## config.mk

```make
export PLATFORM = asap7
export DESIGN_NAME = mem_init
export DESIGN_NICKNAME = d
export VERILOG_FILES = /design/src/rtl/multiexp_pkg.sv /design/src/rtl/mem_init.sv
export SDC_FILE = /design/constraint.sdc
export NUM_CORES = 1
export LEC_CHECK = 0
export BUFFER_PORTS_ARGS = -buffer_cell BUFx2_ASAP7_75t_R
export CORE_MARGIN = 1
export CORE_UTILIZATION = 46
export CORNER = BC
export CTS_BUF_LIST = BUFx2_ASAP7_75t_R
export DETAILED_ROUTE_END_ITERATION = 6
export GPL_TIMING_DRIVEN = 0
export HOLD_SLACK_MARGIN = 3.0
export PLACE_DENSITY = 0.95
export SKIP_LAST_GASP = 1
export SLEW_MARGIN = 10
export SYNTH_ARGS = -nofsm -noshare
export SYNTH_HDL_FRONTEND = slang
export SYNTH_SLANG_ARGS = --single-unit
```

## constraint.sdc

```tcl
# times in ps, capacitances in fF
create_clock -name bus_clk -period 364 [get_ports bus_clk]
set_input_delay 72.8 -clock bus_clk [delete_from_list [all_inputs] [get_ports bus_clk]]
set_output_delay 72.8 -clock bus_clk [all_outputs]
set_load 1 [all_outputs]
```

## src/rtl/multiexp_pkg.sv

```systemverilog
// ---------------------------------------------------------------------------
// multiexp_pkg
// Definitions shared across the multiexp memory-side blocks.
//   BURSTCOUNT_W : width of the Avalon-MM burstcount field (1..64 beats)
//   init_state_e : sequencing states of the memory initialiser
// ---------------------------------------------------------------------------
package multiexp_pkg;

   localparam int BURSTCOUNT_W = 7;

   typedef enum logic [1:0] {
      ST_IDLE  = 2'd0,
      ST_WRITE = 2'd1,
      ST_DONE  = 2'd2
   } init_state_e;

endpackage : multiexp_pkg

```

## src/rtl/mem_init.sv

```systemverilog
// ---------------------------------------------------------------------------
// mem_init
// Clears a memory region by streaming FILL into NUM_WORDS words through an
// Avalon-MM burst write master, then reports completion so the reset
// controller can release the controller-side reset.
//
// Ports
//   bus_clk          in   clock (rising edge)
//   cpu_resetn       in   asynchronous active-low reset
//   mpfe_reset_n     in   memory port ready (synchronous level); high runs
//                         the clear sequence, low abandons it
//   avm_address      out  word address of the first beat of the burst
//   avm_write        out  write request
//   avm_writedata    out  constant FILL
//   avm_byteenable   out  constant all ones
//   avm_burstcount   out  constant BURST
//   avm_waitrequest  in   slave stall
//   init_done        out  whole region has been written
//   init_busy        out  clear sequence in progress
// ---------------------------------------------------------------------------
module mem_init
   import multiexp_pkg::*;
#(
   parameter int                ADDR_W    = 26,
   parameter int                DATA_W    = 256,
   parameter int                BURST     = 8,
   parameter int                NUM_WORDS = 2**26,
   parameter logic [DATA_W-1:0] FILL      = '0
) (
   input  logic                    bus_clk,
   input  logic                    cpu_resetn,
   input  logic                    mpfe_reset_n,
   output logic [ADDR_W-1:0]       avm_address,
   output logic                    avm_write,
   output logic [DATA_W-1:0]       avm_writedata,
   output logic [DATA_W/8-1:0]     avm_byteenable,
   output logic [BURSTCOUNT_W-1:0] avm_burstcount,
   input  logic                    avm_waitrequest,
   output logic                    init_done,
   output logic                    init_busy
);

   // One extra address bit so the post-increment past the final burst of a
   // full 2**ADDR_W region does not alias back to zero.
   localparam int                    CNT_W     = ADDR_W + 1;
   localparam logic [CNT_W-1:0]      LAST_ADDR = CNT_W'(NUM_WORDS - BURST);
   localparam logic [CNT_W-1:0]      BURST_INC = CNT_W'(BURST);
   localparam logic [BURSTCOUNT_W-1:0] LAST_BEAT = BURSTCOUNT_W'(BURST - 1);

   init_state_e             state_q, state_d;
   logic [CNT_W-1:0]        addr_q, addr_d;
   logic [BURSTCOUNT_W-1:0] beat_q, beat_d;
   logic                    write_q, write_d;
   logic                    done_q, done_d;
   logic                    busy_q, busy_d;
   logic                    accept;

   // write_q mirrors "state is WRITE", so this is the accepted-beat strobe.
   assign accept = write_q && !avm_waitrequest;

   always_comb begin
      state_d = state_q;
      addr_d  = addr_q;
      beat_d  = beat_q;

      case (state_q)
         ST_IDLE: begin
            if (mpfe_reset_n) begin
               addr_d  = '0;
               beat_d  = '0;
               state_d = ST_WRITE;
            end
         end
         ST_WRITE: begin
            if (accept) begin
               if (beat_q == LAST_BEAT) begin
                  beat_d = '0;
                  addr_d = addr_q + BURST_INC;
                  // Completion keys off the burst-start address, never off
                  // an address-counter overflow.
                  if (addr_q == LAST_ADDR) begin
                     state_d = ST_DONE;
                  end
               end else begin
                  beat_d = beat_q + 1'b1;
               end
            end
         end
         ST_DONE: begin
            state_d = ST_DONE;
         end
         default: begin
            state_d = ST_IDLE;
         end
      endcase

      // Losing the memory port abandons everything; progress is not kept.
      if (!mpfe_reset_n) begin
         state_d = ST_IDLE;
         addr_d  = '0;
         beat_d  = '0;
      end

      // Outputs are registered copies of the next-state decode.
      write_d = (state_d == ST_WRITE);
      busy_d  = (state_d == ST_WRITE);
      done_d  = (state_d == ST_DONE);
   end

   always_ff @(posedge bus_clk or negedge cpu_resetn) begin
      if (!cpu_resetn) begin
         state_q <= ST_IDLE;
         addr_q  <= '0;
         beat_q  <= '0;
         write_q <= 1'b0;
         done_q  <= 1'b0;
         busy_q  <= 1'b0;
      end else begin
         state_q <= state_d;
         addr_q  <= addr_d;
         beat_q  <= beat_d;
         write_q <= write_d;
         done_q  <= done_d;
         busy_q  <= busy_d;
      end
   end

   assign avm_address    = addr_q[ADDR_W-1:0];
   assign avm_write      = write_q;
   assign avm_writedata  = FILL;
   assign avm_byteenable = '1;
   assign avm_burstcount = BURSTCOUNT_W'(BURST);
   assign init_done      = done_q;
   assign init_busy      = busy_q;

endmodule : mem_init
```

==> results of run 1 <==
-- per-layer routing --
metal,up-vias,track usage
M1,1711,-
M2,1838,0.1634
M3,480,0.1722
M4,183,0.05725
M5,0,0.04323
M6,0,0
M7,-,0
-- state kept, by name (all words and copies together), names as in the netlist --
name / count
state_q: 1
beat_q: 7
addr_q: 24
init_done: 1
-- worst max-delay path, cell delays in order (launching register included) --
cell         delay, ps
DFFASRHQNx1         59
OR5x1               40
BUFx6f              17
OR3x2               30
OR5x1               40
OR3x1               26
AOI211x1            11
-- final cells by class --
class / instances / area [sq um] / share of cell area
sequential: 33 / 12.51 / 0.1779
clock inverter: 1 / 0.05832 / 0.0008294
inverter: 32 / 1.414 / 0.02011
timing repair buffer: 28 / 2.041 / 0.02903
tap: 76 / 2.216 / 0.03152
clock buffer: 6 / 0.4374 / 0.006220
multi-input combinational: 115 / 12.99 / 0.1847
tie: 331 / 14.48 / 0.2059
buffer: 330 / 24.17 / 0.3438
-- cells in the final DEF, fill, tap and decap left out, types with 6 or more instances in the layout --
master	count
INVx1	31
OR3x1	11
AO21x1	12
TIEHIx1	66
AOI21x1	7
OR4x1	7
TIELOx1	265
AND3x1	19
BUFx2	360
DFFASRHQNx1	33
OAI21x1	12
OA211x2	6
AO31x2	7
-- report_power, final --
part | internal, uW | total [uW] | switching, uW | leakage (uW)
logic | 60.4 | 124 | 63.8 | 0.0349
registers | 75.0 | 75.9 | 0.893 | 0.00330
clock network | 22.9 | 67.7 | 44.8 | 0.000294
total | 158 | 268 | 110 | 0.0385
-- cell families (layout without fill, tap and decap cells) --
family / Yosys count / count (layout) / share of synthesized area
AO/OA/AOI/OAI: 52 / 52 / 0.1350
other: 2 / 331 / 0.001709
buffers and inverters: 362 / 397 / 0.5000
AND/OR/NAND/NOR: 63 / 63 / 0.1188
flip-flops: 33 / 33 / 0.2444
-- through the flow --
step / power [uW] / hold WS, ps / cell area (sq um) / std cells / utilization
2_1_floorplan: 189.4 / 38.64 / 65.57 / 841 / -
3_3_place_gp: 195.2 / 39.78 / 69.82 / 945 / 0.6496
3_5_place_dp: 195.3 / 40.48 / 69.82 / 945 / 0.6496
4_1_cts: 260.4 / 40.69 / 70.32 / 952 / 0.6542
5_1_grt: 279.5 / 41.60 / 70.32 / 952 / 0.6542
6_report: 267.9 / 40.64 / 70.32 / 952 / 0.6542
-- worst min-delay path by stage --
stage | cells after the start | end
finish | 1 | beat_q[6]
floorplan | 1 | beat_q[6]
global route | 1 | beat_q[6]
CTS | 1 | beat_q[6]
global placement | 1 | beat_q[6]
detailed placement | 1 | beat_q[6]
-- cell usage after synthesis --
library cell	n
DFFASRHQNx1	33
OA21x2	2
AND3x1	19
NAND2x1	2
AO21x1	12
TIELOx1	1
BUFx3	3
OR2x2	3
NOR2x1	4
AOI221x1	2
BUFx2	326
OA211x2	6
INVx1	31
NOR3x1	3
BUFx6f	1
TIEHIx1	1
INVx2	1
OAI21x1	12
OR3x1	11
AO31x2	7
AOI21x1	7
OR5x1	4
AND4x1	3
OR3x2	2
AND2x2	3
OR4x2	2
AOI211x1	4
OR4x1	7
==> impl_metrics.json, run 1 <==
{
  "min_from": "beat_q[6]",
  "clock_sinks": 33,
  "synthCells": 512,
  "clock_path_buffers": 2,
  "num-nets-final": 880,
  "ys_ff_latch": 33,
  "startpoint_type": "register",
  "r2r-end": "addr_q[23]",
  "htree_levels": 2,
  "endpoint_kind": "register",
  "die_w_um": 12.55,
  "m2Wirelength_um": 353,
  "synth_top_area_frac": 0.4644,
  "ctsResizeCount": 0,
  "fp-row-count": 38,
  "slew_violations": 0,
  "ys_warn_count": 1,
  "first_iter_violations": 77,
  "setup.worst_path.end": "addr_q[23]",
  "max_clock_freq_mhz": 4178,
  "start_util": 0.4761,
  "area_delta_synth_final_pct": 37.41,
  "report.final.setup_viol": 0,
  "place.port_buffers": 28,
  "ys_seq_area_frac": 0.2444,
  "min_period_over_period": 0.6575,
  "postCtsSetupBuffers": 0,
  "worstSkewPairLatency_ps": 38,
  "power_density_nw_per_um2": 3810,
  "first_pass_iters": 3,
  "grt_usage": 0.08848,
  "syn_area_sq_um": 51.18,
  "rr_startpoint": "addr_q[3]",
  "globalplace.congestion": 0.5540,
  "path_max_fanout": 8,
  "r2r_slack_ps": 125,
  "worstMarginPinSlew_ps": 105.7,
  "hold_buffers": 0,
  "top_layer_used": "M5",
  "maxSlewHeadroom": 0.6698,
  "synth.largest_area_cell": "BUFx2",
  "hold_viol_final": 0,
  "drc": 0,
  "fin_crit_ps": 239.3,
  "grt_pass1_wl_um": 1845,
  "critPathKind": "reg -> reg",
  "cap_viol_max_count": 0,
  "yosysUniqueCellTypes": 28,
  "run_status": "complete, no violations",
  "pre_cts_slack_ps": 110.9,
  "m4_length_um": 190,
  "critPathLaunch": "addr_q[3]",
  "detailed_place_hpwl_um": 1092,
  "cts_tree": "built",
  "tns_ps": 0,
  "clock-root-buffer": "BUFx2",
  "vias": 4212,
  "wirelength_um": 1200,
  "vias_per_cell": 4.424,
  "rsz0062_at_grt": "no",
  "skew_ps": 3.006,
  "gr-total-overflow": 0,
  "antennaDiodeCount": 0,
  "setup_ws_ps": 124.7,
  "ir_drop_uv": 1640,
  "fill_cells": 574,
  "die_h_um": 12.55,
  "syn_avg_cell_area_sq_um": 0.09995,
  "boundaryPins": 328,
  "drive_gt1_frac": 0.4463,
  "power_leakage_uw": 0.03846,
  "floorplan.core_area_sq_um": 107.5,
  "path_clk_slew_ps": 22,
  "worstPathRequired_ps": 388,
  "arrival_ps": 263,
  "drtAntennaViolNets": 0,
  "numCtsBuffers": 5,
  "grt_start_max_net_pins": 34,
  "route.m3.wl_um": 543,
  "synth_area_leaders": "BUFx2 (46%), DFFASRHQNx1 (24%), AND3x1 (3.2%), AO31x2 (3.2%), OAI21x1 (2.7%)",
  "dieArea_sq_um": 157.4,
  "wl_per_cell_um": 1.261,
  "grt_pass1_vias": 3765,
  "reg2reg_depth": 6,
  "hp-class": "reg -> reg"
}
(Power assumes the default switching activity.)
==> inputs of run 2 (changes only) <==
--- a/config.mk
+++ b/config.mk
@@ -5,15 +5,16 @@
 export SDC_FILE = /design/constraint.sdc
 export NUM_CORES = 1
 export LEC_CHECK = 0
+export ABC_AREA = 1
 export BUFFER_PORTS_ARGS = -buffer_cell BUFx2_ASAP7_75t_R
 export CORE_MARGIN = 1
-export CORE_UTILIZATION = 46
+export CORE_UTILIZATION = 44
 export CORNER = BC
 export CTS_BUF_LIST = BUFx2_ASAP7_75t_R
 export DETAILED_ROUTE_END_ITERATION = 6
 export GPL_TIMING_DRIVEN = 0
 export HOLD_SLACK_MARGIN = 3.0
-export PLACE_DENSITY = 0.95
+export PLACE_DENSITY = 0.93
 export SKIP_LAST_GASP = 1
 export SLEW_MARGIN = 10
 export SYNTH_ARGS = -nofsm -noshare
==> constraint.sdc (replaced) <==
# times in ps, capacitances in fF
create_clock -name bus_clk -period 250 [get_ports bus_clk]
set_input_delay 50 -clock bus_clk [delete_from_list [all_inputs] [get_ports bus_clk]]
set_output_delay 50 -clock bus_clk [all_outputs]
set_load 1 [all_outputs]
==> run 2 against run 1 <==
  * Synthesized cell count increased by 16%
  * Area after synthesis up 13%
  * Combinational power grew 72%
  * Highest routed layer unchanged
==> impl_metrics.json, run 2 <==
{
  "ys_ff_latch": 33,
  "htree_levels": 2,
  "ctsResizeCount": 0,
  "grt_start_max_net_pins": 34,
  "first_pass_iters": 3,
  "synth_top_area_frac": 0.4089,
  "num-nets-final": 961,
  "grt_pass1_wl_um": 1915,
  "netlist_top_cells_count": "BUFx2 (323), NOR2x1 (52), INVx1 (47), NAND2x1 (36), DFFASRHQNx1 (33)",
  "switchingPower_uw": 189.0,
  "area_delta_synth_final_pct": 33.90,
  "synth_ff_type": "DFFASRHQNx1",
  "cts_tree": "built",
  "mostFrequentLayoutCells": "BUFx2 (357), TIELOx1 (265), TIEHIx1 (66), NOR2x1 (52), INVx1 (47)",
  "reg_top3": "addr_q x24, beat_q x7",
  "grt_pass1_vias": 4188,
  "r2r-end": "addr_q[21]",
  "maxSlewHeadroom": 0.6567,
  "min_period_over_period": 0.8947,
  "synthCells": 592,
  "die_h_um": 13.44,
  "slew_violations": 0,
  "wirelength_um": 1238,
  "path_max_fanout": 10,
  "place.port_buffers": 29,
  "p_total_uw": 446.8,
  "clock_sinks": 33,
  "fp-row-count": 42,
  "run_status": "complete, no violations",
  "startpoint_type": "register",
  "syn_avg_cell_area_sq_um": 0.09728,
  "worstSkewPairLatency_ps": 40,
  "start_util": 0.4457,
  "vias_per_cell": 4.332,
  "power.share.sequential": 0.282,
  "cap_viol_max_count": 0,
  "grt_usage": 0.08061,
  "clock_path_buffers": 2,
  "endpoint_kind": "register",
  "worstPathRequired_ps": 278,
  "hold_buffers": 0,
  "largest_reg_flops": 24,
  "tns_ps": 0,
  "worstMarginPinSlew_ps": 109.9,
  "cell_internal_pwr_uw": 257.7,
  "path_clk_slew_ps": 27,
  "boundaryPins": 328,
  "hold_viol_final": 0,
  "ys_warn_count": 1,
  "skew_ps": 4.331,
  "fill_cells": 717,
  "die_w_um": 13.44,
  "async_flop_share": 1.000,
  "clock-root-buffer": "BUFx2",
  "reg2reg_depth": 8,
  "power_density_nw_per_um2": 5794,
  "fin_crit_ps": 223.7,
  "power_leakage_uw": 0.04263,
  "arrival_ps": 251,
  "top_register": "addr_q",
  "hp-class": "in -> async",
  "rr_startpoint": "state_q[0]",
  "floorplan.core_area_sq_um": 129.2,
  "ir_drop_uv": 2135,
  "synth.largest_area_cell": "BUFx2",
  "globalplace.congestion": 0.5634,
  "syn_area_sq_um": 57.59,
  "synth_most_common_cell": "BUFx2",
  "postCtsSetupBuffers": 0,
  "mostFrequentLayoutCell": "BUFx2",
  "synth_area_leaders": "BUFx2 (41%), DFFASRHQNx1 (22%), NOR2x1 (7.9%), NAND2x1 (5.5%), AOI21x1 (4.3%)",
  "yosysUniqueCellTypes": 27,
  "first_iter_violations": 58,
  "drive_gt1_frac": 0.4061,
  "drc": 0,
  "antennaDiodeCount": 0,
  "combPwrFrac": 0.478,
  "switching_share": 0.4230,
  "critPathKind": "reg -> reg",
  "vias": 4514,
  "max_clock_freq_mhz": 4471,
  "gr-total-overflow": 0,
  "detailed_place_hpwl_um": 1129,
  "dieArea_sq_um": 180.6,
  "rsz0062_at_grt": "no",
  "report.final.setup_viol": 0,
  "numCtsBuffers": 5,
  "r2r_slack_ps": 26,
  "wl_per_cell_um": 1.188,
  "ys_seq_area_frac": 0.2172,
  "p_clk_frac": 0.241,
  "drtAntennaViolNets": 0
}
## run 2: power groups by stage
stage	logic, uW	clock network, uW	registers, uW
2_1_floorplan	191	0	129
4_1_cts	204	108	126
3_5_place_dp	204	0	130
5_1_grt	228	115	126
6_report	213	108	126
3_3_place_gp	203	0	130
## run 2: cells by family after synthesis
logic type      Yosys count  synth area share
simple gates            130            0.2182
buf+inv                 377            0.4635
flops                    33            0.2172
compound gates           47           0.09114
other cells               2          0.001519
xor+xnor                  3          0.008354
## run 2: per-stage QoR
step	area, sq um	hold WS, ps	setup WS, ps	utilization	std cells
2_1_floorplan	71.98	33.10	48.28	-	921
3_3_place_gp	76.55	43.81	32.53	0.5924	1034
3_5_place_dp	76.55	45.45	31.55	0.5924	1034
4_1_cts	77.11	27.46	29.18	0.5968	1042
5_1_grt	77.11	26.04	16.80	0.5968	1042
6_report	77.11	25.91	26.32	0.5968	1042
## run 2: critical path: stages (launching register included)
cell	delay, ps
DFFASRHQNx1	60
INVx5	15
NAND3x2	20
AOI21x1	34
NOR2x2	14
BUFx6f	20
BUFx12f	18
AO21x1	17
NOR2x1	7
## run 2: worst max-delay path by stage
| stage | startpoint | endpoint | slack (ps) | depth (start not counted) |
|---|---|---|---|---|
| 2_1_floorplan | state_q[0] | addr_q[20] | 48 | 8 |
| 3_3_place_gp | mpfe_reset_n | addr_q[20] | 33 | 8 |
| 3_5_place_dp | mpfe_reset_n | addr_q[20] | 32 | 8 |
| 4_1_cts | state_q[0] | addr_q[21] | 29 | 8 |
| 5_1_grt | state_q[0] | addr_q[21] | 17 | 8 |
| 6_report | state_q[0] | addr_q[21] | 26 | 8 |
## run 2: layer usage
metal / vias to the layer above / track usage / routed length, um / share of wire
M3: 451 / 0.1590 / 554 / 0.45
M6: 0 / 0 / 0 / 0
M1: 1877 / - / - / -
M2: 1987 / 0.1468 / 353 / 0.29
M5: 0 / 0.03735 / 122 / 0.099
M7: - / 0 / 0 / 0
M4: 199 / 0.05436 / 207 / 0.17
## run 2: layout make-up
cell class | instances | area (sq um) | share of cell area
Multi-Input combinational cell | 180 | 18.30 | 0.2373
Timing Repair Buffer | 29 | 2.114 | 0.02742
Inverter | 48 | 2.158 | 0.02798
Sequential cell | 33 | 12.51 | 0.1622
Clock buffer | 5 | 0.3645 | 0.004727
Clock inverter | 3 | 0.2041 | 0.002647
Buffer | 329 | 24.54 | 0.3182
Tap cell | 84 | 2.449 | 0.03176
Tie cell | 331 | 14.48 | 0.1877
==> inputs of run 3 (changes only) <==
--- a/config.mk
+++ b/config.mk
@@ -15,6 +15,7 @@
 export GPL_TIMING_DRIVEN = 0
 export HOLD_SLACK_MARGIN = 3.0
 export PLACE_DENSITY = 0.93
+export RECOVER_POWER = 100
 export SKIP_LAST_GASP = 1
 export SLEW_MARGIN = 10
 export SYNTH_ARGS = -nofsm -noshare
==> run 3 against run 2 <==
  * Register-to-register slack got worse by 6 ps
  * Global-route usage did not move
  * Flip-flop and latch count did not move
  * Wire length barely moved
  * Combinational power barely moved
  * Largest cell class unchanged
==> impl_metrics.json, run 3 (synthesized netlist as in run 2, its figures left out) <==
{
  "tns_ps": 0,
  "max_clock_freq_mhz": 4354,
  "die_w_um": 13.44,
  "min_period_over_period": 0.9187,
  "gr-total-overflow": 0,
  "endpoint_kind": "register",
  "drtAntennaViolNets": 0,
  "maxSlewHeadroom": 0.6570,
  "path_clk_slew_ps": 25,
  "m4_length_um": 206,
  "die_h_um": 13.44,
  "arrival_ps": 257,
  "p_total_uw": 445.5,
  "worstPathRequired_ps": 277,
  "fp-row-count": 42,
  "fill_cells": 723,
  "critPathSlowestCell": "DFFASRHQNx1",
  "floorplan.core_area_sq_um": 129.2,
  "reg_top3": "addr_q x24, beat_q x7",
  "skew_ps": 4.127,
  "hold_viol_final": 0,
  "setup_ws_ps": 20.33,
  "r2r-end": "addr_q[21]",
  "start_util": 0.4457,
  "first_iter_violations": 65,
  "power_density_nw_per_um2": 5797,
  "ir_drop_uv": 2136,
  "route.m3.wl_um": 556,
  "grt_start_max_net_pins": 34,
  "clock_sinks": 33,
  "pre_cts_slack_ps": 31.55,
  "crit_chain": "INVx5, NAND3x2, AOI21x1, NOR2x2, BUFx6f, BUFx2, AOI21x1, NOR2x1",
  "detailed_place_hpwl_um": 1129,
  "path_max_fanout": 10,
  "cts_tree": "built",
  "mostFrequentLayoutCell": "BUFx2",
  "grt_pass1_wl_um": 1915,
  "drive_gt1_frac": 0.4040,
  "vias_per_cell": 4.330,
  "power_leakage_uw": 0.04228,
  "worstSkewPairLatency_ps": 39,
  "globalplace.congestion": 0.5634,
  "report.final.setup_viol": 0,
  "crit_path_frequent_cell": "AOI21x1",
  "area_delta_synth_final_pct": 33.44,
  "grt_usage": 0.08061,
  "hold_ws_ps": 25.89,
  "worstMarginPinSlew_ps": 109.7,
  "clock-root-buffer": "BUFx2",
  "mostFrequentLayoutCells": "BUFx2 (359), TIELOx1 (265), TIEHIx1 (66), NOR2x1 (54), INVx1 (47)",
  "antennaDiodeCount": 0,
  "hp-class": "in -> async",
  "place.port_buffers": 29,
  "reg2reg_depth": 8,
  "drc": 0,
  "cpPeakStageDelay_ps": 59,
  "htree_levels": 2,
  "cap_viol_max_count": 0,
  "grt_pass1_vias": 4188,
  "dieArea_sq_um": 180.6,
  "wirelength_um": 1239,
  "largest_reg_flops": 24,
  "wl_per_cell_um": 1.189,
  "hold_buffers": 0,
  "run_status": "complete, no violations",
  "critPathKind": "reg -> reg",
  "num-nets-final": 961,
  "startpoint_type": "register",
  "clock_path_buffers": 2,
  "rr_startpoint": "state_q[0]",
  "ctsResizeCount": 0,
  "numCtsBuffers": 5,
  "m2Wirelength_um": 354,
  "postCtsSetupBuffers": 0,
  "first_pass_iters": 3,
  "vias": 4512,
  "fin_crit_ps": 229.7,
  "boundaryPins": 328,
  "r2r_slack_ps": 20,
  "top_register": "addr_q",
  "slew_violations": 0,
  "rsz0062_at_grt": "no"
}
==> run 3: changes by cell type in the layout (fill, tap and decap cells not counted) <==
cell	change
BUFx2	+2
BUFx6f	-2
NOR2x1	+2
NOR2x2	-2
==> run 3: per-layer routing <==
metal / vias to the layer above / share of wire / global-route usage
M1: 1877 / - / -
M4: 199 / 0.17 / 0.05436
M3: 450 / 0.45 / 0.1590
M5: 0 / 0.098 / 0.03735
M2: 1986 / 0.29 / 0.1468
M7: - / 0 / 0
M6: 0 / 0 / 0
==> run 3: report_power, final <==
part / internal [uW] / total, uW / switching, uW
sequential: 120 / 125 / 4.98
clock: 32.7 / 108 / 74.8
combinational: 104 / 213 / 109
==> run 3: worst max-delay path by stage <==
stage	from	endpoint	cells past startpoint
after floorplan	state_q[0]	addr_q[20]	8
final	state_q[0]	addr_q[21]	8
after CTS	state_q[0]	addr_q[21]	8
after global placement	mpfe_reset_n	addr_q[20]	8
after global routing	state_q[0]	addr_q[21]	8
after detailed placement	mpfe_reset_n	addr_q[20]	8
==> run 3: final cells by class <==
type                    instances  area, sq um  share of cell area
plain buffers                 329        24.39              0.3174
multi-input cells             180        18.18              0.2366
tie cells                     331        14.48              0.1884
flip-flops and latches         33        12.51              0.1628
well taps                      84        2.449             0.03187
inverters                      48        2.158             0.02808
repair buffers                 29        2.114             0.02751
clock buffers                   5       0.3645            0.004743
clock inverters                 3       0.2041            0.002656
==> run 3: worst max-delay path: cells and delay by family, from the launching register on <==
family | cells | cell delay, ps
and+or+nand+nor | 3 | 48
buffers and inverters | 3 | 62
DFF | 1 | 59
AOI/OAI and AO/OA | 2 | 43
==> run 3: metrics by stage <==
step | cell area [sq um] | cells | utilization
final | 76.85 | 1042 | 0.5948
after global routing | 76.85 | 1042 | 0.5948
after CTS | 77.11 | 1042 | 0.5968
after detailed placement | 76.55 | 1034 | 0.5924
after global placement | 76.55 | 1034 | 0.5924
after floorplan | 71.98 | 921 | -
